Note: the PDK is modified. The flow below ran on ASAP7 with modified .lib files, in which the cells' delays, pin capacitances and power were randomly rescaled. The results are therefore not those of the original ASAP7. The other PDK files (.lef, .gds, wire RC) are unchanged.

$ cat src/rtl/nrow_game.sv
// N-in-a-row board game controller for two players, X and O.
// Moves are placed through a one-hot cell select and a per-player strobe.
// A scan FSM then tests one anchor cell per cycle for a winning line.
// Optional feature: define NROW_GAME_WINMASK_EN to build the winning-line mask register.
// When the macro is undefined, win_mask is tied to 0.
module nrow_game #(
    parameter int unsigned BOARD_N = 3,
    parameter int unsigned WIN_LEN = 3,
    parameter int unsigned SCORE_W = 4
) (
    input  logic                         clk,
    input  logic                         reset,
    input  logic [BOARD_N*BOARD_N-1:0]   sel_pos,
    input  logic                         buttonX,
    input  logic                         buttonO,
    input  logic                         new_game,
    output logic [BOARD_N*BOARD_N-1:0]   occ_square,
    output logic [BOARD_N*BOARD_N-1:0]   occ_player,
    output logic                         turnX,
    output logic                         turnO,
    output logic [7:0]                   game_st,
    output logic [BOARD_N*BOARD_N-1:0]   win_mask,
    output logic [SCORE_W-1:0]           x_wins,
    output logic [SCORE_W-1:0]           o_wins
);
    localparam int unsigned N2 = BOARD_N * BOARD_N;
    localparam int unsigned IW = $clog2(N2);

    typedef enum logic [3:0] {
        StStart, StTurnX, StErrX, StTurnO, StErrO, StCheck, StWinX, StWinO, StCats
    } state_e;

    state_e            state_q, state_d;
    logic [N2-1:0]     sq_q, sq_d, pl_q, pl_d;
    logic              mover_q, mover_d;
    logic [IW-1:0]     scan_q, scan_d;
    logic [SCORE_W-1:0] xw_q, xw_d, ow_q, ow_d;

    logic [N2-1:0]     mover_cells, line_m, hit_mask;
    logic              hit, valid, terminal;

    // Cells of the WIN_LEN line from anchor k in direction d; 0 if it leaves the board.
    // Directions: 0 left (col+1), 1 up (row+1), 2 up-left, 3 up-right (col-1).
    function automatic logic [N2-1:0] line_mask(input int k, input int d);
        int r, c, dr, dc, er, ec;
        logic [N2-1:0] m;
        r  = k / int'(BOARD_N);
        c  = k % int'(BOARD_N);
        dr = (d == 0) ? 0 : 1;
        dc = (d == 0) ? 1 : (d == 1) ? 0 : (d == 2) ? 1 : -1;
        er = r + dr * (int'(WIN_LEN) - 1);
        ec = c + dc * (int'(WIN_LEN) - 1);
        m  = '0;
        if (er < int'(BOARD_N) && ec >= 0 && ec < int'(BOARD_N)) begin
            for (int j = 0; j < int'(WIN_LEN); j++) begin
                m = m | ({{(N2-1){1'b0}}, 1'b1} << ((r + dr * j) * int'(BOARD_N) + c + dc * j));
            end
        end
        return m;
    endfunction

    // Line test at the current anchor; direction 0 takes priority on multiple hits.
    always_comb begin
        hit         = 1'b0;
        hit_mask    = '0;
        line_m      = '0;
        mover_cells = sq_q & (mover_q ? pl_q : ~pl_q);
        for (int d = 3; d >= 0; d--) begin
            line_m = line_mask(int'(scan_q), d);
            if (line_m != '0 && (line_m & ~mover_cells) == '0) begin
                hit      = 1'b1;
                hit_mask = line_m;
            end
        end
    end

    assign valid    = (sel_pos != '0) && ((sel_pos & (sel_pos - N2'(1))) == '0) &&
                      ((sel_pos & sq_q) == '0);
    assign terminal = (state_q == StWinX) || (state_q == StWinO) || (state_q == StCats);

    // Next-state logic for the FSM, board, scan index and score counters.
    always_comb begin
        state_d = state_q;
        sq_d    = sq_q;
        pl_d    = pl_q;
        mover_d = mover_q;
        scan_d  = scan_q;
        xw_d    = xw_q;
        ow_d    = ow_q;
        case (state_q)
            StStart: begin
                state_d = StTurnX;
                scan_d  = '0;
            end
            StTurnX, StErrX: begin
                if (buttonX && !buttonO && valid) begin
                    sq_d    = sq_q | sel_pos;
                    pl_d    = pl_q | sel_pos;
                    mover_d = 1'b1;
                    scan_d  = '0;
                    state_d = StCheck;
                end else if (state_q == StTurnX && (buttonX || buttonO) &&
                             ((buttonX && buttonO) || !valid)) begin
                    state_d = StErrX;
                end
            end
            StTurnO, StErrO: begin
                if (buttonO && !buttonX && valid) begin
                    sq_d    = sq_q | sel_pos;
                    pl_d    = pl_q & ~sel_pos;
                    mover_d = 1'b0;
                    scan_d  = '0;
                    state_d = StCheck;
                end else if (state_q == StTurnO && (buttonX || buttonO) &&
                             ((buttonX && buttonO) || !valid)) begin
                    state_d = StErrO;
                end
            end
            StCheck: begin
                if (hit) begin
                    scan_d = '0;
                    if (mover_q) begin
                        state_d = StWinX;
                        if (xw_q != '1) xw_d = xw_q + SCORE_W'(1);
                    end else begin
                        state_d = StWinO;
                        if (ow_q != '1) ow_d = ow_q + SCORE_W'(1);
                    end
                end else if (scan_q == IW'(N2 - 1)) begin
                    scan_d  = '0;
                    state_d = (&sq_q) ? StCats : (mover_q ? StTurnO : StTurnX);
                end else begin
                    scan_d = scan_q + IW'(1);
                end
            end
            StWinX, StWinO, StCats: begin
                if (new_game) begin
                    sq_d    = '0;
                    pl_d    = '0;
                    scan_d  = '0;
                    state_d = StStart;
                end
            end
            default: state_d = StStart;
        endcase
    end

    // State and datapath registers with synchronous reset.
    always_ff @(posedge clk) begin
        if (reset) begin
            state_q <= StStart;
            sq_q    <= '0;
            pl_q    <= '0;
            mover_q <= 1'b0;
            scan_q  <= '0;
            xw_q    <= '0;
            ow_q    <= '0;
        end else begin
            state_q <= state_d;
            sq_q    <= sq_d;
            pl_q    <= pl_d;
            mover_q <= mover_d;
            scan_q  <= scan_d;
            xw_q    <= xw_d;
            ow_q    <= ow_d;
        end
    end

`ifdef NROW_GAME_WINMASK_EN
    logic [N2-1:0] mask_q;

    // Capture the winning line on a hit; clear it when a new game starts.
    always_ff @(posedge clk) begin
        if (reset) begin
            mask_q <= '0;
        end else if (state_q == StCheck && hit) begin
            mask_q <= hit_mask;
        end else if (terminal && new_game) begin
            mask_q <= '0;
        end
    end

    assign win_mask = mask_q;
`else
    assign win_mask = '0;
`endif

    assign occ_square = sq_q;
    assign occ_player = pl_q;
    assign x_wins     = xw_q;
    assign o_wins     = ow_q;
    assign turnX      = (state_q == StTurnX) || (state_q == StErrX);
    assign turnO      = (state_q == StTurnO) || (state_q == StErrO);

    // ASCII status decode from the registered state.
    always_comb begin
        game_st = 8'h6E;
        case (state_q)
            StWinX:         game_st = 8'h58;
            StWinO:         game_st = 8'h4F;
            StCats:         game_st = 8'h43;
            StErrX, StErrO: game_st = 8'h45;
            default:        game_st = 8'h6E;
        endcase
    end

endmodule

$ cat config.mk
export PLATFORM = asap7
export DESIGN_NAME = nrow_game
export DESIGN_NICKNAME = d
export VERILOG_FILES = /design/src/rtl/nrow_game.sv
export SDC_FILE = /design/constraint.sdc
export NUM_CORES = 1
export LEC_CHECK = 0
export BUFFER_PORTS_ARGS = -buffer_cell BUFx2_ASAP7_75t_R
export CORE_MARGIN = 1
export CORE_UTILIZATION = 57
export CORNER = TC
export DETAILED_ROUTE_END_ITERATION = 16
export PLACE_DENSITY = 0.93
export SLEW_MARGIN = 20
export SYNTH_ARGS = -nofsm -noshare
export SYNTH_HDL_FRONTEND = slang
export SYNTH_SLANG_ARGS = --single-unit
export TC_NLDM_LIB_FILES = /design/modified/asap7sc7p5t_AO_RVT_TT_nldm_211120.lib /design/modified/asap7sc7p5t_INVBUF_RVT_TT_nldm_220122.lib /design/modified/asap7sc7p5t_OA_RVT_TT_nldm_211120.lib /design/modified/asap7sc7p5t_SIMPLE_RVT_TT_nldm_211120.lib /design/modified/asap7sc7p5t_SEQ_RVT_TT_nldm_220123.lib
export TNS_END_PERCENT = 20
$ cat constraint.sdc
# times in ps, capacitances in fF
create_clock -name clk -period 850 [get_ports clk]
set_input_delay 85 -clock clk [delete_from_list [all_inputs] [get_ports clk]]
set_output_delay 85 -clock clk [all_outputs]
set_load 2 [all_outputs]
$ cat asap7_excerpts/config.mk
# Excerpt of asap7/config.mk
# A value set with ?= is a default, which the design's own settings replace.
export DONT_USE_CELLS          = *x1p*_ASAP7* *xp*_ASAP7*
export DONT_USE_CELLS          += SDF* ICG*
export IO_PLACER_H             ?= M4
export IO_PLACER_V             ?= M5
export MIN_ROUTING_LAYER       ?= M2
export MIN_CLK_ROUTING_LAYER   ?= M4
export MAX_ROUTING_LAYER       ?= M7
$ cat asap7_excerpts/tech.lef
# Excerpt of asap7/lef/asap7_tech_1x_201209.lef
LAYER M1
  TYPE ROUTING ;
  DIRECTION VERTICAL ;
  PITCH 0.036 ;
  WIDTH 0.018 ;
END M1
LAYER M2
  TYPE ROUTING ;
  DIRECTION HORIZONTAL ;
  WIDTH 0.018 ;
  PITCH 0.045 0.036 ;
END M2
LAYER M3
  TYPE ROUTING ;
  DIRECTION VERTICAL ;
  PITCH 0.036 ;
  WIDTH 0.018 ;
END M3
LAYER M4
  TYPE ROUTING ;
  DIRECTION HORIZONTAL ;
  PITCH 0.048 ;
  WIDTH 0.024 ;
END M4
LAYER M5
  TYPE ROUTING ;
  DIRECTION VERTICAL ;
  PITCH 0.048 ;
  WIDTH 0.024 ;
END M5
LAYER M6
  TYPE ROUTING ;
  DIRECTION HORIZONTAL ;
  PITCH 0.064 ;
  WIDTH 0.032 ;
END M6
LAYER M7
  TYPE ROUTING ;
  DIRECTION VERTICAL ;
  PITCH 0.064 ;
  WIDTH 0.032 ;
  TYPE ROUTING ;
  DIRECTION VERTICAL ;
END M7
# Excerpt of asap7/lef/asap7sc7p5t_28_R_1x_220121a.lef
SITE asap7sc7p5t
  CLASS CORE ;
  SIZE 0.054 BY 0.270 ;
END asap7sc7p5t
$ cat asap7_excerpts/setRC.tcl
# Excerpt of asap7/setRC.tcl
# Resistance in kohm and capacitance in fF, per um of wire. Final timing uses extracted values instead.
set_layer_rc -layer M2 -resistance 4.62311E-02 -capacitance 1.84542E-01
set_layer_rc -layer M3 -resistance 3.63251E-02 -capacitance 1.53955E-01
set_layer_rc -layer M4 -resistance 2.03083E-02 -capacitance 1.89434E-01
set_layer_rc -layer M5 -resistance 1.93005E-02 -capacitance 1.71593E-01
set_layer_rc -layer M6 -resistance 1.18619E-02 -capacitance 1.76146E-01
set_layer_rc -layer M7 -resistance 1.25311E-02 -capacitance 1.47030E-01
set_wire_rc -signal -resistance 3.23151E-02 -capacitance 1.73323E-01
set_wire_rc -clock -resistance 5.13971E-02 -capacitance 1.44549E-01
$ cat asap7_excerpts/modified/cells.lib
/* Modified .lib (not the original ASAP7 values) */
/* An excerpt, not the whole library; the values are the modified ones that the flow read. It holds,
   for a selection of cell families, the type with the most total area after synthesis (run 1). Some
   cells of the worst setup path after layout (run 1) are included. Some of that path's arcs have
   their delay table, with only the index points near the path's slews and loads. Of an arc's
   conditions, only those that set its delay on the path are kept. The other tables are samples, cut
   to their first index points. All files have the units and conditions of the first. Other cells,
   attributes and tables are omitted. */
/* /design/modified/asap7sc7p5t_AO_RVT_TT_nldm_211120.lib (modified) */
library (asap7sc7p5t_AO_RVT_TT_nldm_211120) {
  delay_model : table_lookup;
  capacitive_load_unit (1,ff);
  leakage_power_unit : "1pW";
  time_unit : "1ps";
  voltage_unit : "1V";
  nom_voltage : 0.7;
  lu_table_template (delay_template_7x7_x1) {
    variable_1 : input_net_transition;
    variable_2 : total_output_net_capacitance;
  }
  cell (AO21x1_ASAP7_75t_R) {
    area : 0.08748;
    pin (Y) {
      direction : output;
      function : "(A1 * A2) + (B)";
      timing () {
        related_pin : "B";
        timing_sense : positive_unate;
        timing_type : combinational;
        when : "(!A1 * A2)";
        cell_rise (delay_template_7x7_x1) {
          index_1 ("40, 80, 160");
          index_2 ("5.76, 11.52");
          values ( \
            "57.057, 87.0943", \
            "64.5611, 94.7551", \
            "74.5537, 104.672" \
          );
        }
      }
    }
    pin (A1) {
      direction : input;
      capacitance : 0.567145;
    }
    pin (A2) {
      direction : input;
      capacitance : 0.58142;
    }
    pin (B) {
      direction : input;
      capacitance : 0.582152;
    }
  }
  cell (AOI21x1_ASAP7_75t_R) {
    area : 0.11664;
    leakage_power () {
      value : 264.075;
    }
    pin (Y) {
      direction : output;
      function : "(!A1 * !B) + (!A2 * !B)";
      timing () {
        related_pin : "A2";
        timing_sense : negative_unate;
        timing_type : combinational;
        cell_rise (delay_template_7x7_x1) {
          index_1 ("160, 320");
          index_2 ("2.88, 5.76, 11.52, 23.04");
          values ( \
            "61.0078, 83.1692, 120.501, 183.114", \
            "81.0406, 109.847, 156.485, 232.316" \
          );
        }
      }
    }
    pin (A1) {
      direction : input;
      capacitance : 1.13477;
    }
    pin (A2) {
      direction : input;
      capacitance : 0.982555;
    }
    pin (B) {
      direction : input;
      capacitance : 1.15706;
    }
  }
}
/* /design/modified/asap7sc7p5t_INVBUF_RVT_TT_nldm_220122.lib (modified) */
library (asap7sc7p5t_INVBUF_RVT_TT_nldm_211120) {
  lu_table_template (delay_template_7x7_x1) {
    variable_1 : input_net_transition;
    variable_2 : total_output_net_capacitance;
  }
  cell (BUFx2_ASAP7_75t_R) {
    area : 0.0729;
    leakage_power () {
      value : 244.203;
    }
    pin (Y) {
      direction : output;
      function : "A";
      timing () {
        related_pin : "A";
        timing_sense : positive_unate;
        timing_type : combinational;
        cell_rise (delay_template_7x7_x1) {
          index_1 ("5, 10, 20");
          index_2 ("1.44, 2.88");
          values ( \
            "33.2499, 39.7597", \
            "36.7401, 43.1132", \
            "43.0829, 49.4991" \
          );
        }
      }
    }
    pin (A) {
      direction : input;
      capacitance : 0.764019;
    }
  }
  cell (INVx1_ASAP7_75t_R) {
    area : 0.04374;
    leakage_power () {
      value : 114.596;
    }
    pin (Y) {
      direction : output;
      function : "!A";
      timing () {
        related_pin : "A";
        timing_sense : negative_unate;
        timing_type : combinational;
        cell_rise (delay_template_7x7_x1) {
          index_1 ("40, 80, 160");
          index_2 ("5.76, 11.52");
          values ( \
            "59.1436, 92.5192", \
            "80.393, 115.371", \
            "110.661, 157.028" \
          );
        }
      }
    }
    pin (A) {
      direction : input;
      capacitance : 0.843102;
    }
  }
}
/* /design/modified/asap7sc7p5t_OA_RVT_TT_nldm_211120.lib (modified) */
library (asap7sc7p5t_OA_RVT_TT_nldm_211120) {
  lu_table_template (delay_template_7x7_x1) {
    variable_1 : input_net_transition;
    variable_2 : total_output_net_capacitance;
  }
  power_lut_template (power_template_7x7_x1) {
    variable_1 : input_transition_time;
    variable_2 : total_output_net_capacitance;
  }
  cell (OA21x2_ASAP7_75t_R) {
    area : 0.10206;
    leakage_power () {
      value : 213.386;
    }
    pin (Y) {
      direction : output;
      function : "(A1 * B) + (A2 * B)";
      timing () {
        related_pin : "B";
        timing_sense : positive_unate;
        timing_type : combinational;
        when : "(A1 * !A2)";
        cell_rise (delay_template_7x7_x1) {
          index_1 ("80, 160");
          index_2 ("1.44, 2.88");
          values ( \
            "39.6398, 43.9135", \
            "49.1819, 53.6581" \
          );
        }
      }
      internal_power () {
        related_pin : "B";
        when : "(!A1 * A2)";
        rise_power (power_template_7x7_x1) {
          index_1 ("5, 10");
          index_2 ("1.44, 2.88, 5.76");
          values ( \
            "0.224838, 0.235703, 0.246727", \
            "0.220045, 0.230582, 0.241888" \
          );
        }
      }
    }
    pin (A1) {
      direction : input;
      capacitance : 0.582418;
    }
    pin (A2) {
      direction : input;
      capacitance : 0.614136;
    }
    pin (B) {
      direction : input;
      capacitance : 0.601287;
    }
  }
}
/* /design/modified/asap7sc7p5t_SIMPLE_RVT_TT_nldm_211120.lib (modified) */
library (asap7sc7p5t_SIMPLE_RVT_TT_nldm_211120) {
  lu_table_template (delay_template_7x7_x1) {
    variable_1 : input_net_transition;
    variable_2 : total_output_net_capacitance;
  }
  power_lut_template (power_template_7x7_x1) {
    variable_1 : input_transition_time;
    variable_2 : total_output_net_capacitance;
  }
  cell (AND2x2_ASAP7_75t_R) {
    area : 0.08748;
    pin (Y) {
      direction : output;
      function : "(A * B)";
      timing () {
        related_pin : "B";
        timing_sense : positive_unate;
        timing_type : combinational;
        cell_rise (delay_template_7x7_x1) {
          index_1 ("80, 160");
          index_2 ("1.44, 2.88");
          values ( \
            "59.9953, 66.1846", \
            "74.7921, 81.322" \
          );
        }
      }
    }
    pin (A) {
      direction : input;
      capacitance : 0.705656;
    }
    pin (B) {
      direction : input;
      capacitance : 0.76843;
    }
  }
  cell (AND3x1_ASAP7_75t_R) {
    area : 0.08748;
    leakage_power () {
      value : 234.771;
    }
    pin (Y) {
      direction : output;
      function : "(A * B * C)";
      internal_power () {
        related_pin : "C";
        rise_power (power_template_7x7_x1) {
          index_1 ("5, 10");
          index_2 ("0.72, 1.44, 2.88");
          values ( \
            "0.0874963, 0.091313, 0.0954153", \
            "0.0846191, 0.0882609, 0.0923878" \
          );
        }
      }
    }
    pin (A) {
      direction : input;
      capacitance : 0.861042;
    }
    pin (B) {
      direction : input;
      capacitance : 0.807402;
    }
    pin (C) {
      direction : input;
      capacitance : 0.806343;
    }
  }
  cell (MAJx2_ASAP7_75t_R) {
    area : 0.13122;
    leakage_power () {
      value : 257.6;
    }
    pin (Y) {
      direction : output;
      function : "(A * B) + (A * C) + (B * C)";
      timing () {
        related_pin : "A";
        timing_sense : positive_unate;
        timing_type : combinational;
        cell_rise (delay_template_7x7_x1) {
          index_1 ("5, 10, 20");
          index_2 ("1.44, 2.88, 5.76");
          values ( \
            "28.1304, 33.122, 41.5975", \
            "30.0453, 35.027, 43.502", \
            "34.2442, 39.2065, 47.6805" \
          );
        }
      }
    }
    pin (A) {
      direction : input;
      capacitance : 0.824713;
    }
    pin (B) {
      direction : input;
      capacitance : 1.55624;
    }
    pin (C) {
      direction : input;
      capacitance : 1.32343;
    }
  }
  cell (NAND2x1_ASAP7_75t_R) {
    area : 0.08748;
    leakage_power () {
      value : 166.961;
    }
    pin (Y) {
      direction : output;
      function : "(!A) + (!B)";
      timing () {
        related_pin : "A";
        timing_sense : negative_unate;
        timing_type : combinational;
        cell_rise (delay_template_7x7_x1) {
          index_1 ("5, 10, 20");
          index_2 ("0.72, 1.44, 2.88");
          values ( \
            "15.4619, 19.8785, 28.493", \
            "18.0178, 22.5795, 31.1651", \
            "23.4685, 27.9442, 36.6363" \
          );
        }
      }
    }
    pin (A) {
      direction : input;
      capacitance : 1.25753;
    }
    pin (B) {
      direction : input;
      capacitance : 1.25772;
    }
  }
  cell (NOR2x1_ASAP7_75t_R) {
    area : 0.08748;
    leakage_power () {
      value : 105.861;
    }
    pin (Y) {
      direction : output;
      function : "(!A * !B)";
      timing () {
        related_pin : "B";
        timing_sense : negative_unate;
        timing_type : combinational;
        cell_fall (delay_template_7x7_x1) {
          index_1 ("20, 40");
          index_2 ("0.72, 1.44");
          values ( \
            "21.7287, 27.5914", \
            "28.4176, 36.4084" \
          );
        }
      }
    }
    pin (A) {
      direction : input;
      capacitance : 1.53208;
    }
    pin (B) {
      direction : input;
      capacitance : 1.55629;
    }
  }
  cell (OR4x1_ASAP7_75t_R) {
    area : 0.10206;
    leakage_power () {
      value : 126.134;
    }
    pin (Y) {
      direction : output;
      function : "(A) + (B) + (C) + (D)";
      timing () {
        related_pin : "A";
        timing_sense : positive_unate;
        timing_type : combinational;
        cell_rise (delay_template_7x7_x1) {
          index_1 ("5, 10, 20");
          index_2 ("0.72, 1.44, 2.88");
          values ( \
            "18.0853, 22.1933, 29.9962", \
            "20.3565, 24.4451, 32.2551", \
            "24.2624, 28.3535, 36.1737" \
          );
        }
      }
    }
    pin (A) {
      direction : input;
      capacitance : 0.71541;
    }
    pin (B) {
      direction : input;
      capacitance : 0.662226;
    }
    pin (C) {
      direction : input;
      capacitance : 0.657332;
    }
    pin (D) {
      direction : input;
      capacitance : 0.680678;
    }
  }
  cell (TIEHIx1_ASAP7_75t_R) {
    area : 0.04374;
    leakage_power () {
      value : 2.09563;
    }
    pin (H) {
      direction : output;
      function : "1";
    }
  }
  cell (XNOR2x2_ASAP7_75t_R) {
    area : 0.16038;
    leakage_power () {
      value : 326.421;
    }
    pin (Y) {
      direction : output;
      function : "(A * B) + (!A * !B)";
      timing () {
        related_pin : "A";
        timing_sense : positive_unate;
        timing_type : combinational;
        when : "B";
        cell_rise (delay_template_7x7_x1) {
          index_1 ("5, 10");
          index_2 ("1.44, 2.88, 5.76");
          values ( \
            "28.8239, 33.6883, 42.0421", \
            "30.3436, 35.2075, 43.5629" \
          );
        }
      }
    }
    pin (A) {
      direction : input;
      capacitance : 1.17691;
    }
    pin (B) {
      direction : input;
      capacitance : 1.13782;
    }
  }
}
/* /design/modified/asap7sc7p5t_SEQ_RVT_TT_nldm_220123.lib (modified) */
library (asap7sc7p5t_SEQ_RVT_TT_nldm_220123) {
  lu_table_template (delay_template_7x7) {
    variable_1 : input_net_transition;
    variable_2 : total_output_net_capacitance;
  }
  power_lut_template (passive_power_template_7x1) {
    variable_1 : input_transition_time;
  }
  cell (DFFHQNx1_ASAP7_75t_R) {
    area : 0.2916;
    leakage_power () {
      value : 576.64;
    }
    pin (QN) {
      direction : output;
      function : "IQN";
      timing () {
        related_pin : "CLK";
        timing_sense : non_unate;
        timing_type : rising_edge;
        cell_fall (delay_template_7x7) {
          index_1 ("40, 80");
          index_2 ("2.88, 5.76, 11.52");
          values ( \
            "99.5024, 117.28, 146.808", \
            "110.572, 128.361, 157.876" \
          );
        }
      }
    }
    pin (CLK) {
      direction : input;
      capacitance : 0.569683;
      internal_power () {
        when : "(!D * !QN)";
        fall_power (passive_power_template_7x1) {
          index_1 ("5, 10, 20");
          values ( \
            "0.837802, 0.832791, 0.824179" \
          );
        }
      }
    }
    pin (D) {
      direction : input;
      capacitance : 0.670586;
    }
    ff (IQN,IQNN) {
      clocked_on : "CLK";
      next_state : "!D";
    }
  }
}
(results with the modified .lib)
After elaboration in Yosys (flattened, before gate mapping)
Cells that the tools add are included.
{"block": "totals", "reg_bits": 35, "inputBits": 14, "out_inout_bits": 45, "elab_cells": 177}
{"block": "classes", "add_sub_neg": 17, "mul": 3, "n_div": 2, "n_lt_le_gt_ge": 8, "n_eq_ne": 17, "n_shift": 9, "muxes": 36, "bitwise_logic": 22, "n_reduce_logical": 56}
{"op": "$shl A1 B32 Y9 const A", "count": 9}
{"op": "$add A32 B2 Y32 const B", "count": 5}
{"op": "$lt A32 B3 Y1 const B", "count": 5}
{"op": "$add A32 B3 Y32 const B", "count": 4}
{"op": "$add A32 B32 Y32", "count": 3}
{"op": "$ge A32 B1 Y1 const B", "count": 3}
{"op": "$mul A32 B3 Y32 const B", "count": 3}
{"op": "$mux W9", "count": 10}
{"op": "$or A9 B9 Y9", "count": 10}
{"op": "$and A9 B9 Y9", "count": 8}
{"op": "$logic_not A9 Y1", "count": 6}
{"op": "$pmux W9 S3", "count": 2}
{"op": "$mux W4", "count": 12}
{"op": "$reduce_bool A9 Y1", "count": 5}
{"op": "$pmux W4 S5", "count": 2}
{"op": "$add A32 B1 Y32 const B", "count": 1}
{"op": "$div A5 B3 Y32 const B", "count": 1}
{"op": "$mod A5 B3 Y32 const B", "count": 1}
{"op": "$not A9 Y9", "count": 3}
{"op": "$pmux W6 S4", "count": 1}
{"op": "$logic_and A1 B1 Y1", "count": 23}
{"op": "$reduce_and A4 Y1", "count": 5}
{"op": "$eq A4 B3 Y1 const B", "count": 4}
{"op": "$add A4 B1 Y4 const B", "count": 3}
{"op": "other kinds (21)", "count": 41}

Longest topological paths before layout
Gate-level depths: netlist (run 1).
{"block": "logic_depth", "depth_word": 18, "mapped_depth": 11, "depth_no_buf": 9}

Worst setup path before layout (run 1)
OpenSTA, ideal clock, no wires.
{"block": "synth_timing", "kind": "input -> register", "start": "input sel_pos[4]", "end": "register sq_q[0] (netlist: occ_square[0])", "setup_ps": 29.2, "t_arrival_ps": 618.5, "required_ps": 820.8, "setup_slack_ps": 202.3, "stages": 11, "n_path_buf": 3, "path_cell_list": "BUFx2 > OR4x1 > OR3x1 > OA21x2 > OR4x2 > NOR3x1 > AO32x1 > BUFx6f > BUFx6f > AND3x1 > OA21x2"}
{"block": "synth_between", "elab_chain_len": 8, "word_cells_on_any_way": 13, "cone_classes": "add/sub (1); eq/ne (2); bitwise (2); reduce/logical (8)"}
{"element": "start: declaration", "line": "13", "text": "input logic [BOARD_N*BOARD_N-1:0] sel_pos,"}
{"element": "$sub A9 B1 Y9", "line": "77", "text": "assign valid = (sel_pos != '0) && ((sel_pos & (sel_pos - N2'(1))) == '0) &&"}
{"element": "$and A9 B9 Y9", "line": "77"}
{"element": "$logic_not A9 Y1", "line": "77"}
{"element": "$logic_and A1 B1 Y1", "line": "77"}
{"element": "$logic_and A1 B1 Y1 (*)", "line": "77"}
{"element": "$logic_and A1 B1 Y1 (on tied branches)", "line": "108, 96"}
{"element": "$ne A2 B2 Y1 (no source line)"}
{"element": "$reduce_and A4 Y1 (no source line) (*)"}
{"element": "end signal: assignment", "line": "160", "text": "sq_q <= sq_d;"}
{"element": "end: declaration", "line": "34", "text": "logic [N2-1:0] sq_q, sq_d, pl_q, pl_d;"}
Every way passes the cells marked *; elsewhere a longest branch is shown, timed or not.
A chain may end at the register's enable or synchronous reset.

Final worst setup path (run 1)
{"block": "layout_timing", "start": "register state_q[2]", "end": "register sq_q[5] (netlist: occ_square[5])"}
{"block": "layout_between", "elab_chain_len": 4, "word_cells_on_any_way": 16, "cone_classes": "eq/ne (10); mux (1); reduce/logical (5)"}
{"element": "start: declaration", "line": "33", "text": "state_e state_q, state_d;"}
{"element": "start signal: assignment", "line": "151", "text": "state_q <= StStart;"}
{"element": "start signal: assignment", "line": "159", "text": "state_q <= state_d;"}
{"element": "$eq A4 B3 Y1, or another cell as far along", "line": "90", "text": "case (state_q)"}
{"element": "$reduce_or A3 Y1 or $reduce_or A2 Y1 (tied branches)", "line": "90"}
{"element": "$ne A2 B2 Y1 (no source line) or $reduce_bool A3 Y1 (tied branches)"}
{"element": "$reduce_and A4 Y1 (no source line)"}
Several ways; a longest one is shown, not always the timed one.

Use of the excerpt's cells after synthesis (run 1)
{"cell_type": "DFFHQNx1", "count": 35, "total_area_um2": 10.206}
{"cell_type": "OA21x2", "count": 38, "total_area_um2": 3.878}
{"cell_type": "AND3x1", "count": 28, "total_area_um2": 2.449}
{"cell_type": "INVx1", "count": 53, "total_area_um2": 2.318}
{"cell_type": "BUFx2", "count": 24, "total_area_um2": 1.750}
{"cell_type": "AOI21x1", "count": 14, "total_area_um2": 1.633}
{"cell_type": "AO21x1", "count": 18, "total_area_um2": 1.575}
{"cell_type": "XNOR2x2", "count": 9, "total_area_um2": 1.443}
{"cell_type": "OR4x1", "count": 13, "total_area_um2": 1.327}
{"cell_type": "AND2x2", "count": 15, "total_area_um2": 1.312}
{"cell_type": "NOR2x1", "count": 13, "total_area_um2": 1.137}
{"cell_type": "NAND2x1", "count": 10, "total_area_um2": 0.875}
{"cell_type": "MAJx2", "count": 1, "total_area_um2": 0.131}
{"cell_type": "TIEHIx1", "count": 1, "total_area_um2": 0.044}
{"cell_type": "types not in the excerpt (28)", "count": 95, "total_area_um2": 11.445}
{"cell_type": "all cells", "count": 367, "total_area_um2": 41.524}

Cell delays on the worst setup path of the routed design (run 1)
Loads are pin plus wire capacitance. Wire resistance can move a delay away from a plain table lookup.
{"block": "layout_path_start", "kind": "register -> register", "launch_clk_at_ps": 122.5}
{"cell_type": "DFFHQNx1", "arc": "CLK to QN", "edges": "rise to fall", "input_wire_delay_ps": 0.0, "input_slew_ps": 75.6, "fanout": 10, "load_cap_fF": 8.00, "cell_delay_ps": 138.4}
{"cell_type": "INVx1", "arc": "A to Y", "edges": "fall to rise", "input_wire_delay_ps": 0.3, "input_slew_ps": 100.2, "fanout": 7, "load_cap_fF": 6.16, "cell_delay_ps": 90.4}
{"cell_type": "AND3x1", "arc": "C to Y", "edges": "rise to rise", "input_wire_delay_ps": 0.4, "input_slew_ps": 111.8, "fanout": 3, "load_cap_fF": 2.81, "cell_delay_ps": 77.2}
{"cell_type": "AO21x1", "arc": "B to Y", "edges": "rise to rise", "input_wire_delay_ps": 0.2, "input_slew_ps": 55.0, "fanout": 13, "load_cap_fF": 10.86, "cell_delay_ps": 85.0}
{"cell_type": "AND2x2", "arc": "B to Y", "edges": "rise to rise", "input_wire_delay_ps": 1.3, "input_slew_ps": 138.5, "fanout": 2, "load_cap_fF": 2.49, "cell_delay_ps": 75.5}
{"cell_type": "NOR2x1", "arc": "B to Y", "edges": "rise to fall", "input_wire_delay_ps": 0.1, "input_slew_ps": 32.5, "fanout": 1, "load_cap_fF": 0.51, "cell_delay_ps": 23.8}
{"cell_type": "AO32x2", "arc": "B1 to Y", "edges": "fall to fall", "input_wire_delay_ps": 0.0, "input_slew_ps": 43.2, "fanout": 32, "load_cap_fF": 31.09, "cell_delay_ps": 129.7}
{"cell_type": "AOI21x1", "arc": "A2 to Y", "edges": "fall to rise", "input_wire_delay_ps": 3.9, "input_slew_ps": 161.9, "fanout": 9, "load_cap_fF": 6.47, "cell_delay_ps": 87.9}
{"cell_type": "OA21x2", "arc": "B to Y", "edges": "rise to rise", "input_wire_delay_ps": 0.4, "input_slew_ps": 115.0, "fanout": 1, "load_cap_fF": 0.79, "cell_delay_ps": 41.8}
{"block": "layout_path_end", "t_arrival_ps": 879.0, "required_ps": 953.8, "setup_slack_ps": 74.7}

(results with the modified .lib)
==> summary.md, run 1 <==
| Metric | Value |
|---|---|
| Status | `finished clean` |
| Max VDD drop | `2.71 mV` |
| Setup Skew | `around 12 ps` |
| Buf+Inv Stages, Crit Path | `1` |
| Fill cells | `~370` |
| Count leader, synth | `INVx1` |
| Final Max Slew Viols | `0` |
| Synth top area share | `about a quarter` |
| Period Utilization, post-route | `roughly nine tenths` |
| M4 Use GR | `2.20%` |
| Top post-synthesis cells by area | `DFFHQNx1 25%, OA21x2 9.3%, AND3x1 5.9%` |
| Delay-heaviest family, CP | `compound AO/OA/AOI/OAI gates` |
| Clock Sinks | `35` |
| First DRT Iteration DRCs | `96` |
| DRC | `0` |
| Vias per cell | `approximately 7.5` |
| Crit-path max cell delay | `between 100 and 150 ps` |
| Core ar. | `~71 µm²` |
| Dpl ws | `between 90 and 100 ps` |
| CTS tree | `built` |
| Design area | `about 45 µm²` |
| Synth Register Bits | `35` |
| Placed cell area | `~44 µm²` |
| CTS Buffer Depth | `2` |
| DPL Wire Length | `between 600 and 700 µm` |
| DRT antenna net count | `0` |
| Mapped Cells | `367` |
| Most used routing layer | `M2` |
| Synth top cells by count | `53 x INVx1, 38 x OA21x2, 35 x DFFHQNx1` |
| Post-Syn Area per Cell | `0.113 µm²` |
| CP Capture Type | `flip-flop` |
| Worst-skew pair later-pin latency | `between 100 and 150 ps` |
| Share of post-route cells with drive strength above 1 | `36.9%` |
| Post-CTS Hold Buffers | `0` |
| Routed length per instance | `between 1.5 and 2 µm` |
| GRT Total Usage | `9.39%` |
| Worst R2R End | `occ_square[5]` |
| Synthesized cell area | `about 42 µm²` |
| Antenna diodes | `0` |
| Yosys cell types | `between 40 and 50` |
| Gp weighted congestion | `0.562` |
| Clock slew at reported path FFs | `about 80 ps` |
| GR Util M2 | `between 20% and 30%` |
| I/O Pins | `slightly below 60` |
| Fmax | `around 1.3 GHz` |
| Total setup buffers inserted after CTS | `0` |
| Max_cap viols | `0` |
| Yosys warning count | `1` |
| CTS Root Cell | `BUFx2` |
| Worst reg-to-reg path cell count | `8` |
| Cell Rows | `31` |
| TritonCTS buffer count | `5` |
| Drt total wl | `859 µm` |
| Starting Density | `around three fifths` |
| RSZ-0062 raised after global routing | `false` |
| WP depth | `8` |
| CP Launch Type | `flip-flop` |
| R2R setup slack | `approximately 75 ps` |
| Fin. Hold Viols | `0` |
| Crit-path cells | `INVx1 -> AND3x1 -> AO21x1 -> AND2x2 -> NOR2x1 -> AO32x2 -> AOI21x1 -> OA21x2` |
| Critical Path RT | `between 900 and 1000 ps` |
| Crit Path Max Fanout | `32` |
| Worst-Margin Slew | `approximately 230 ps` |
| CP startpoint | `state_q[2]` |
| Min Clock Period, post-route | `775 ps` |
| Sequential share of the synthesized area | `about a quarter` |
| Worst reg2reg path startpoint | `state_q[2]` |
| Final setup vio count | `0` |
| Area delta synth->final | `8.25%` |
| Input/output buffers | `47` |
| Final-stage net count | `between 400 and 500` |
| Die W | `between 10 and 15 µm` |
| H-tree levels | `2` |
| PD cells | `around 8400 nW/µm²` |
| CP Class | `reg -> reg` |
| Lkg Pwr | `~78 nW` |
| Drt pass-1 iters | `4` |
| Critical path's slowest cell | `DFFHQNx1` |
| Via Count | `3466` |
| Critical Path AT | `between 800 and 900 ps` |
| Crit path to | `occ_square[5]` |
| Die H | `10.5 µm` |
| First-pass GRT wire length | `between 1000 and 1500 µm` |
| M3 GRT Util | `about 18%` |
| Hold WC Path Type | `in -> reg` |
| Die area | `approximately 110 µm²` |
| Largest net degree at the start of global routing | `33` |
| Synth area leader | `DFFHQNx1` |
| Fraction of registers with async set/reset | `0%` |
| Vias in the first global route | `3015` |
| PostCTS Resize Cnt | `0` |
| Post-synth top flop | `DFFHQNx1` |
| Final WS setup | `about 75 ps` |
| Slew margin rel. | `around 27%` |
| GRT Residual Overflow | `0` |
| Setup TNS | `0 ps` |
-- final cells by class --
| class | count | area (µm²) | area share (%) |
|---|---|---|---|
| clock buffers | 7 | 0.685 | 1.52 |
| clock inverters | 1 | 0.0729 | 0.162 |
| inverters | 53 | 2.32 | 5.16 |
| multi-input cells | 242 | 25.8 | 57.3 |
| flip-flops and latches | 35 | 10.2 | 22.7 |
| well taps | 62 | 1.81 | 4.02 |
| tie cells | 11 | 0.481 | 1.07 |
| repair buffers | 49 | 3.60 | 8.01 |
-- cell families (layout without fill, tap and decap cells) --
group | after synthesis | in the layout | synth area share (%)
compound gates | 105 | 105 | 28.6
xor+xnor | 11 | 11 | 4.25
fa+ha+maj | 1 | 1 | 0.316
buf+inv | 88 | 110 | 13.2
flops | 35 | 35 | 24.6
other cells | 2 | 11 | 0.211
simple gates | 125 | 125 | 28.9
-- layer usage --
metal | share of wire [%] | routed length [µm] | vias to the layer above
M3 | 49 | 418 | 266
M7 | 0 | 0 | -
M2 | 35 | 299 | 1815
M4 | 12 | 100 | 48
M1 | - | - | 1337
M5 | 4.7 | 40 | 0
M6 | 0 | 0 | 0
-- worst min path at each step --
| stage | from | to | slack (ps) | cells after the start |
|---|---|---|---|---|
| 6_report | reset | x_wins[3] | 9 | 2 |
| 5_1_grt | reset | x_wins[3] | 5 | 2 |
| 4_1_cts | reset | x_wins[3] | 8 | 2 |
| 3_5_place_dp | x_wins[3] | x_wins[3] | 83 | 1 |
| 3_3_place_gp | x_wins[3] | x_wins[3] | 82 | 1 |
| 2_1_floorplan | x_wins[3] | x_wins[3] | 79 | 1 |
-- sequential cells by signal, summed over array words and instances, names as in the netlist --
register / cells
mover_q: 1
o_wins: 4
occ_player: 9
occ_square: 9
scan_q: 4
state_q: 4
x_wins: 4
-- power breakdown --
| part | switching (mW) | internal [mW] |
|---|---|---|
| logic | 0.109 | 0.102 |
| clock network | 0.0202 | 0.0182 |
| registers | 0.0232 | 0.104 |
-- metrics by stage --
stage          utilization [%]  hold WS, ps  total power [mW]  instances
2_1_floorplan                -         79.5             0.324        376
3_3_place_gp              62.3         82.0             0.337        452
3_5_place_dp              62.3         82.5             0.340        452
4_1_cts                   63.3         7.52             0.375        460
5_1_grt                   63.3         4.97             0.387        460
6_report                  63.3         9.43             0.377        460
-- cells in the final DEF (no fill, tap or decap), drive strengths merged, types with 14 or more instances in the layout --
cell type and instances:
BUF 56, OR4 15, DFFHQN 35, AND4 14, AO21 18, AND3 28, AND2 15, AOI21 14
OA21 38, INV 54
Note: power is estimated with default switching activity, not from simulation.
==> run 2, diff against run 1 <==
--- a/config.mk
+++ b/config.mk
@@ -11,5 +11,5 @@
 export CORNER = TC
 export DETAILED_ROUTE_END_ITERATION = 16
-export PLACE_DENSITY = 0.93
+export PLACE_DENSITY = 0.82
 export SLEW_MARGIN = 20
 export SYNTH_ARGS = -nofsm -noshare
==> constraint.sdc (replaced) <==
# times in ps, capacitances in fF
create_clock -name clk -period 850 [get_ports clk]
set_input_delay 85 -clock clk [delete_from_list [all_inputs] [get_ports clk]]
set_output_delay 85 -clock clk [all_outputs]
set_load 5 [all_outputs]
(results with the modified .lib)
==> run 2 against run 1 <==
Maximum frequency decreased by 0.90%. Die area unchanged. Sequential cell count unchanged. Sequential share of layout area about the same. Clock power decreased by 11%. Routed wire length increased by 2.8%. Via count increased by 0.55%. Power increased by 3.9%. Combinational power increased by 9%.
==> summary.md, run 2 (same netlist as run 1, synthesis figures left out) <==
| Metric | Value |
|---|---|
| Fmax | `1.28 GHz` |
| Die W | `between 10 and 15 µm` |
| Cell Rows | `31` |
| Crit-path max cell delay | `about 140 ps` |
| Core ar. | `approximately 71 µm²` |
| Worst hold slack | `~17 ps` |
| Commonest non-fill, non-tap cells in the layout | `54 x BUFx2, 53 x INVx1, 38 x OA21x2, 35 x DFFHQNx1, 28 x AND3x1` |
| Lkg Pwr | `~78 nW` |
| GRT Residual Overflow | `0` |
| Clock Sinks | `35` |
| Starting Density | `between 50% and 60%` |
| Fin. Hold Viols | `0` |
| Critical Path AT | `around 900 ps` |
| Routed length per instance | `between 1.5 and 2 µm` |
| Hold WC Path Type | `in -> reg` |
| M4 Wirelength | `around 110 µm` |
| Critical Path RT | `roughly 950 ps` |
| Slew margin rel. | `between 30% and 40%` |
| CP Class | `reg -> reg` |
| Dpl ws | `97.6 ps` |
| Input/output buffers | `47` |
| Final WS setup | `slightly below 70 ps` |
| PD cells | `8710 nW/µm²` |
| Die H | `approximately 11 µm` |
| Final-stage net count | `about 410` |
| Total setup buffers inserted after CTS | `0` |
| Area delta synth->final | `8.22%` |
| Final Max Slew Viols | `0` |
| Vias per cell | `roughly 7.6` |
| Critical path's slowest cell | `DFFHQNx1` |
| GRT Total Usage | `approximately a tenth` |
| PostCTS Resize Cnt | `0` |
| CP Capture Type | `flip-flop` |
| Period Utilization, post-route | `approximately 92%` |
| CP Launch Type | `flip-flop` |
| Max_cap viols | `0` |
| CTS Root Cell | `BUFx2` |
| Most common cell after layout, fill and taps aside | `BUFx2` |
| Share of post-route cells with drive strength above 1 | `about 37%` |
| First DRT Iteration DRCs | `approximately 90` |
| Clock slew at reported path FFs | `73 ps` |
| CTS Buffer Depth | `2` |
| DRC | `0` |
| I/O Pins | `59` |
| Drt pass-1 iters | `4` |
| DRT M2 WL | `between 200 and 300 µm` |
| Status | `finished clean` |
| Worst-skew pair later-pin latency | `between 100 and 150 ps` |
| Max VDD drop | `roughly 2.4 mV` |
| Final Util | `63.3%` |
| WL M3 | `approximately 430 µm` |
| Post-CTS Hold Buffers | `0` |
| Largest net degree at the start of global routing | `33` |
| TritonCTS buffer count | `5` |
| Drt total wl | `~880 µm` |
| Setup Skew | `10.7 ps` |
| R2R setup slack | `slightly below 70 ps` |
| Vias in the first global route | `between 3000 and 4000` |
| Crit-path cells | `INVx1 -> AND3x1 -> AO21x1 -> AND2x2 -> NOR2x1 -> AO32x2 -> AOI21x1 -> OA21x2` |
| Min Clock Period, post-route | `just under 800 ps` |
| Crit Path Max Fanout | `32` |
| H-tree levels | `2` |
| Worst-Margin Slew | `roughly 220 ps` |
| DPL Wire Length | `686 µm` |
| CTS tree | `built` |
| RSZ-0062 raised after global routing | `false` |
| Final setup vio count | `0` |
| First-pass GRT wire length | `1400 µm` |
| Die area | `~110 µm²` |
| DRT antenna net count | `0` |
| Gp weighted congestion | `0.626` |
| Setup TNS | `0 ps` |
| Via Count | `roughly 3500` |
| Antenna diodes | `0` |
## run 2: cell types whose count changed in the layout (fill, tap and decap cells not counted)
cell   previous run  this run
BUFx2            52        54
BUFx3             2         3
BUFx8             1         0
INVx3             1         0
## run 2: layout make-up
class	instances	area, µm²
repair buffers	50	3.69
fillers	417	26.0
well taps	62	1.81
multi-input cells	242	25.8
inverters	53	2.32
tie cells	11	0.481
flip-flops and latches	35	10.2
clock buffers	8	0.656
## run 2: routing by layer
| layer | track usage, % | part of all wire [%] |
|---|---|---|
| M3 | 19.3 | 48 |
| M2 | 21.0 | 34 |
| M5 | 3.59 | 5.5 |
| M7 | 0 | 0 |
| M4 | 2.76 | 12 |
| M6 | 0 | 0 |
## run 2: path summary, 6_finish.rpt
check,startpoint,cells past startpoint,to
worst max-delay path,state_q[2],8,occ_square[6]
worst min-delay path,reset,2,x_wins[3]
worst max register to register,state_q[2],8,occ_square[6]
worst min register to register,x_wins[3],1,x_wins[3]
## run 2: critical path: cells and delay by family (launching register included)
kind / cells / cell delay (ps)
AO/OA/AOI/OAI: 4 / 346
buffers and inverters: 1 / 91
flip-flops: 1 / 139
AND/OR/NAND/NOR: 3 / 175
## run 2: report_power, final
part           switching, mW  internal [mW]  leakage [nW]  total, mW
clock                 0.0191         0.0152          1.22     0.0343
combinational          0.127          0.102          57.0      0.230
sequential            0.0231          0.104          19.4      0.127
total                  0.170          0.222          77.6      0.391
## run 2: metrics by stage
step	instances	power [mW]	area [µm²]
finish	461	0.391	44.9
global route	461	0.402	44.9
CTS	461	0.390	44.9
detailed placement	453	0.359	44.3
global placement	453	0.358	44.3
floorplan	376	0.343	41.9
==> run 3, diff against run 2 <==
- CORE_UTILIZATION: 57 -> 60
- PLACE_DENSITY: 0.82 -> 0.86
- clock period: 850 -> 920 ps (I/O delays scaled with it)
(results with the modified .lib)
==> run 3 against run 2 <==
Clock skew grew 1.9 ps. Design area shrank 0.26%. Final cell count shrank 0.87%. Core utilization grew 3.6 points.
==> summary.md, run 3 (same netlist as run 1, synthesis figures left out) <==
| Metric | Value |
|---|---|
| Delay-heaviest family, CP | `compound AO/OA/AOI/OAI gates` |
| RSZ-0062 raised after global routing | `false` |
| Final-stage net count | `about 410` |
| CP Class | `reg -> reg` |
| I/O Pins | `59` |
| Hold WC Path Type | `in -> reg` |
| Drt total wl | `852 µm` |
| Max_cap viols | `0` |
| DRT antenna net count | `0` |
| Critical Path AT | `roughly 890 ps` |
| Core ar. | `between 60 and 70 µm²` |
| Gp weighted congestion | `0.601` |
| CTS Root Cell | `BUFx2` |
| Critical Path RT | `1024 ps` |
| H-tree levels | `2` |
| Worst-Margin Slew | `between 200 and 250 ps` |
| PD cells | `~8100 nW/µm²` |
| Dpl ws | `roughly 170 ps` |
| Post-CTS Hold Buffers | `0` |
| CTS Buffer Depth | `2` |
| Placed cell area | `around 44 µm²` |
| Status | `finished clean` |
| Max VDD drop | `1.99 mV` |
| TritonCTS buffer count | `5` |
| Input/output buffers | `47` |
| Worst-skew pair later-pin latency | `122 ps` |
| Commonest non-fill, non-tap cells in the layout | `53 x INVx1, 52 x BUFx2, 38 x OA21x2, 35 x DFFHQNx1, 28 x AND3x1` |
| Worst reg2reg path startpoint | `state_q[2]` |
| Fin. Hold Viols | `0` |
| Period Utilization, post-route | `between 80 and 90%` |
| Starting Density | `between 60% and 70%` |
| Cell Rows | `30` |
| Design area | `about 45 µm²` |
| Hold path depth | `2` |
| Die H | `10.3 µm` |
| Via Count | `3445` |
| CTS tree | `built` |
| Fill cells | `about 400` |
| Buf+Inv Stages, Crit Path | `1` |
| Vias per cell | `about 7.5` |
| Routed length per instance | `1.86 µm` |
| Antenna diodes | `0` |
| CP Launch Type | `flip-flop` |
| Final setup vio count | `0` |
| Most common cell after layout, fill and taps aside | `INVx1` |
| Clock Sinks | `35` |
| Fmax | `about 1.3 GHz` |
| Worst reg-to-reg path cell count | `8` |
| Die W | `10.3 µm` |
| First-pass GRT wire length | `about 1300 µm` |
| Hold path endpoint | `x_wins[3]` |
| Share of post-route cells with drive strength above 1 | `approximately 37%` |
| Total setup buffers inserted after CTS | `0` |
| Final Max Slew Viols | `0` |
| Worst hold slack | `~28 ps` |
| Min Clock Period, post-route | `approximately 790 ps` |
| R2R setup slack | `about 130 ps` |
| Crit-path cells | `INVx1 -> AND3x1 -> AO21x1 -> AND2x2 -> NOR2x1 -> AO32x2 -> AOI21x1 -> OA21x2` |
| CP Capture Type | `flip-flop` |
| Lkg Pwr | `77.5 nW` |
| Die area | `between 100 and 150 µm²` |
| Final WS setup | `about 130 ps` |
| GRT Total Usage | `a little under a tenth` |
| DPL Wire Length | `about 660 µm` |
| PostCTS Resize Cnt | `0` |
| Critical path's slowest cell | `DFFHQNx1` |
| Clock slew at reported path FFs | `72 ps` |
| Vias in the first global route | `between 3000 and 4000` |
| Area delta synth->final | `7.93%` |
| Crit-path max cell delay | `137 ps` |
| Hold Crit Start | `reset` |
| Drt pass-1 iters | `4` |
| Slew margin rel. | `between 30% and 40%` |
| Largest net degree at the start of global routing | `33` |
| Setup Skew | `roughly 13 ps` |
| Crit Path Max Fanout | `32` |
| Setup TNS | `0 ps` |
| Worst R2R End | `occ_square[7]` |
| First DRT Iteration DRCs | `~110` |
| GRT Residual Overflow | `0` |
| DRC | `0` |
==> run 3: worst max path at each step <==
| stage | from | endpoint | depth (start not counted) |
|---|---|---|---|
| 3_3_place_gp | state_q[2] | occ_square[6] | 8 |
| 4_1_cts | state_q[2] | occ_square[6] | 8 |
| 2_1_floorplan | sel_pos[4] | occ_square[0] | 11 |
| 3_5_place_dp | state_q[2] | occ_square[7] | 8 |
| 5_1_grt | state_q[2] | occ_square[7] | 8 |
| 6_report | state_q[2] | occ_square[7] | 8 |
==> run 3: final cells by class <==
class | count | area (µm²) | share of cell area (%)
Tap cell | 60 | 1.75 | 3.90
Tie cell | 11 | 0.481 | 1.07
Sequential cell | 35 | 10.2 | 22.8
Inverter | 53 | 2.32 | 5.17
Multi-Input combinational cell | 242 | 25.8 | 57.5
Timing Repair Buffer | 49 | 3.60 | 8.04
Clock buffer | 7 | 0.685 | 1.53
==> run 3: metal layers <==
layer  vias up  GRT usage (%)  wire, µm
M1        1336              -         -
M4          56           2.62       103
M2        1796           22.2       305
M3         257           17.8       405
M7           -              0         0
M5           0           3.50        37
M6           0              0         0
==> run 3: power by group <==
group	internal, mW	switching, mW	total [mW]
clock	0.0162	0.0176	0.0338
combinational	0.0947	0.118	0.213
sequential	0.0960	0.0213	0.117
==> run 3: per-stage QoR <==
step	total power, mW	util, %	std cells
floorplan	0.317	-	376
global placement	0.330	65.9	450
detailed placement	0.332	65.9	450
CTS	0.363	67.0	457
global route	0.372	67.0	457
finish	0.364	67.0	457
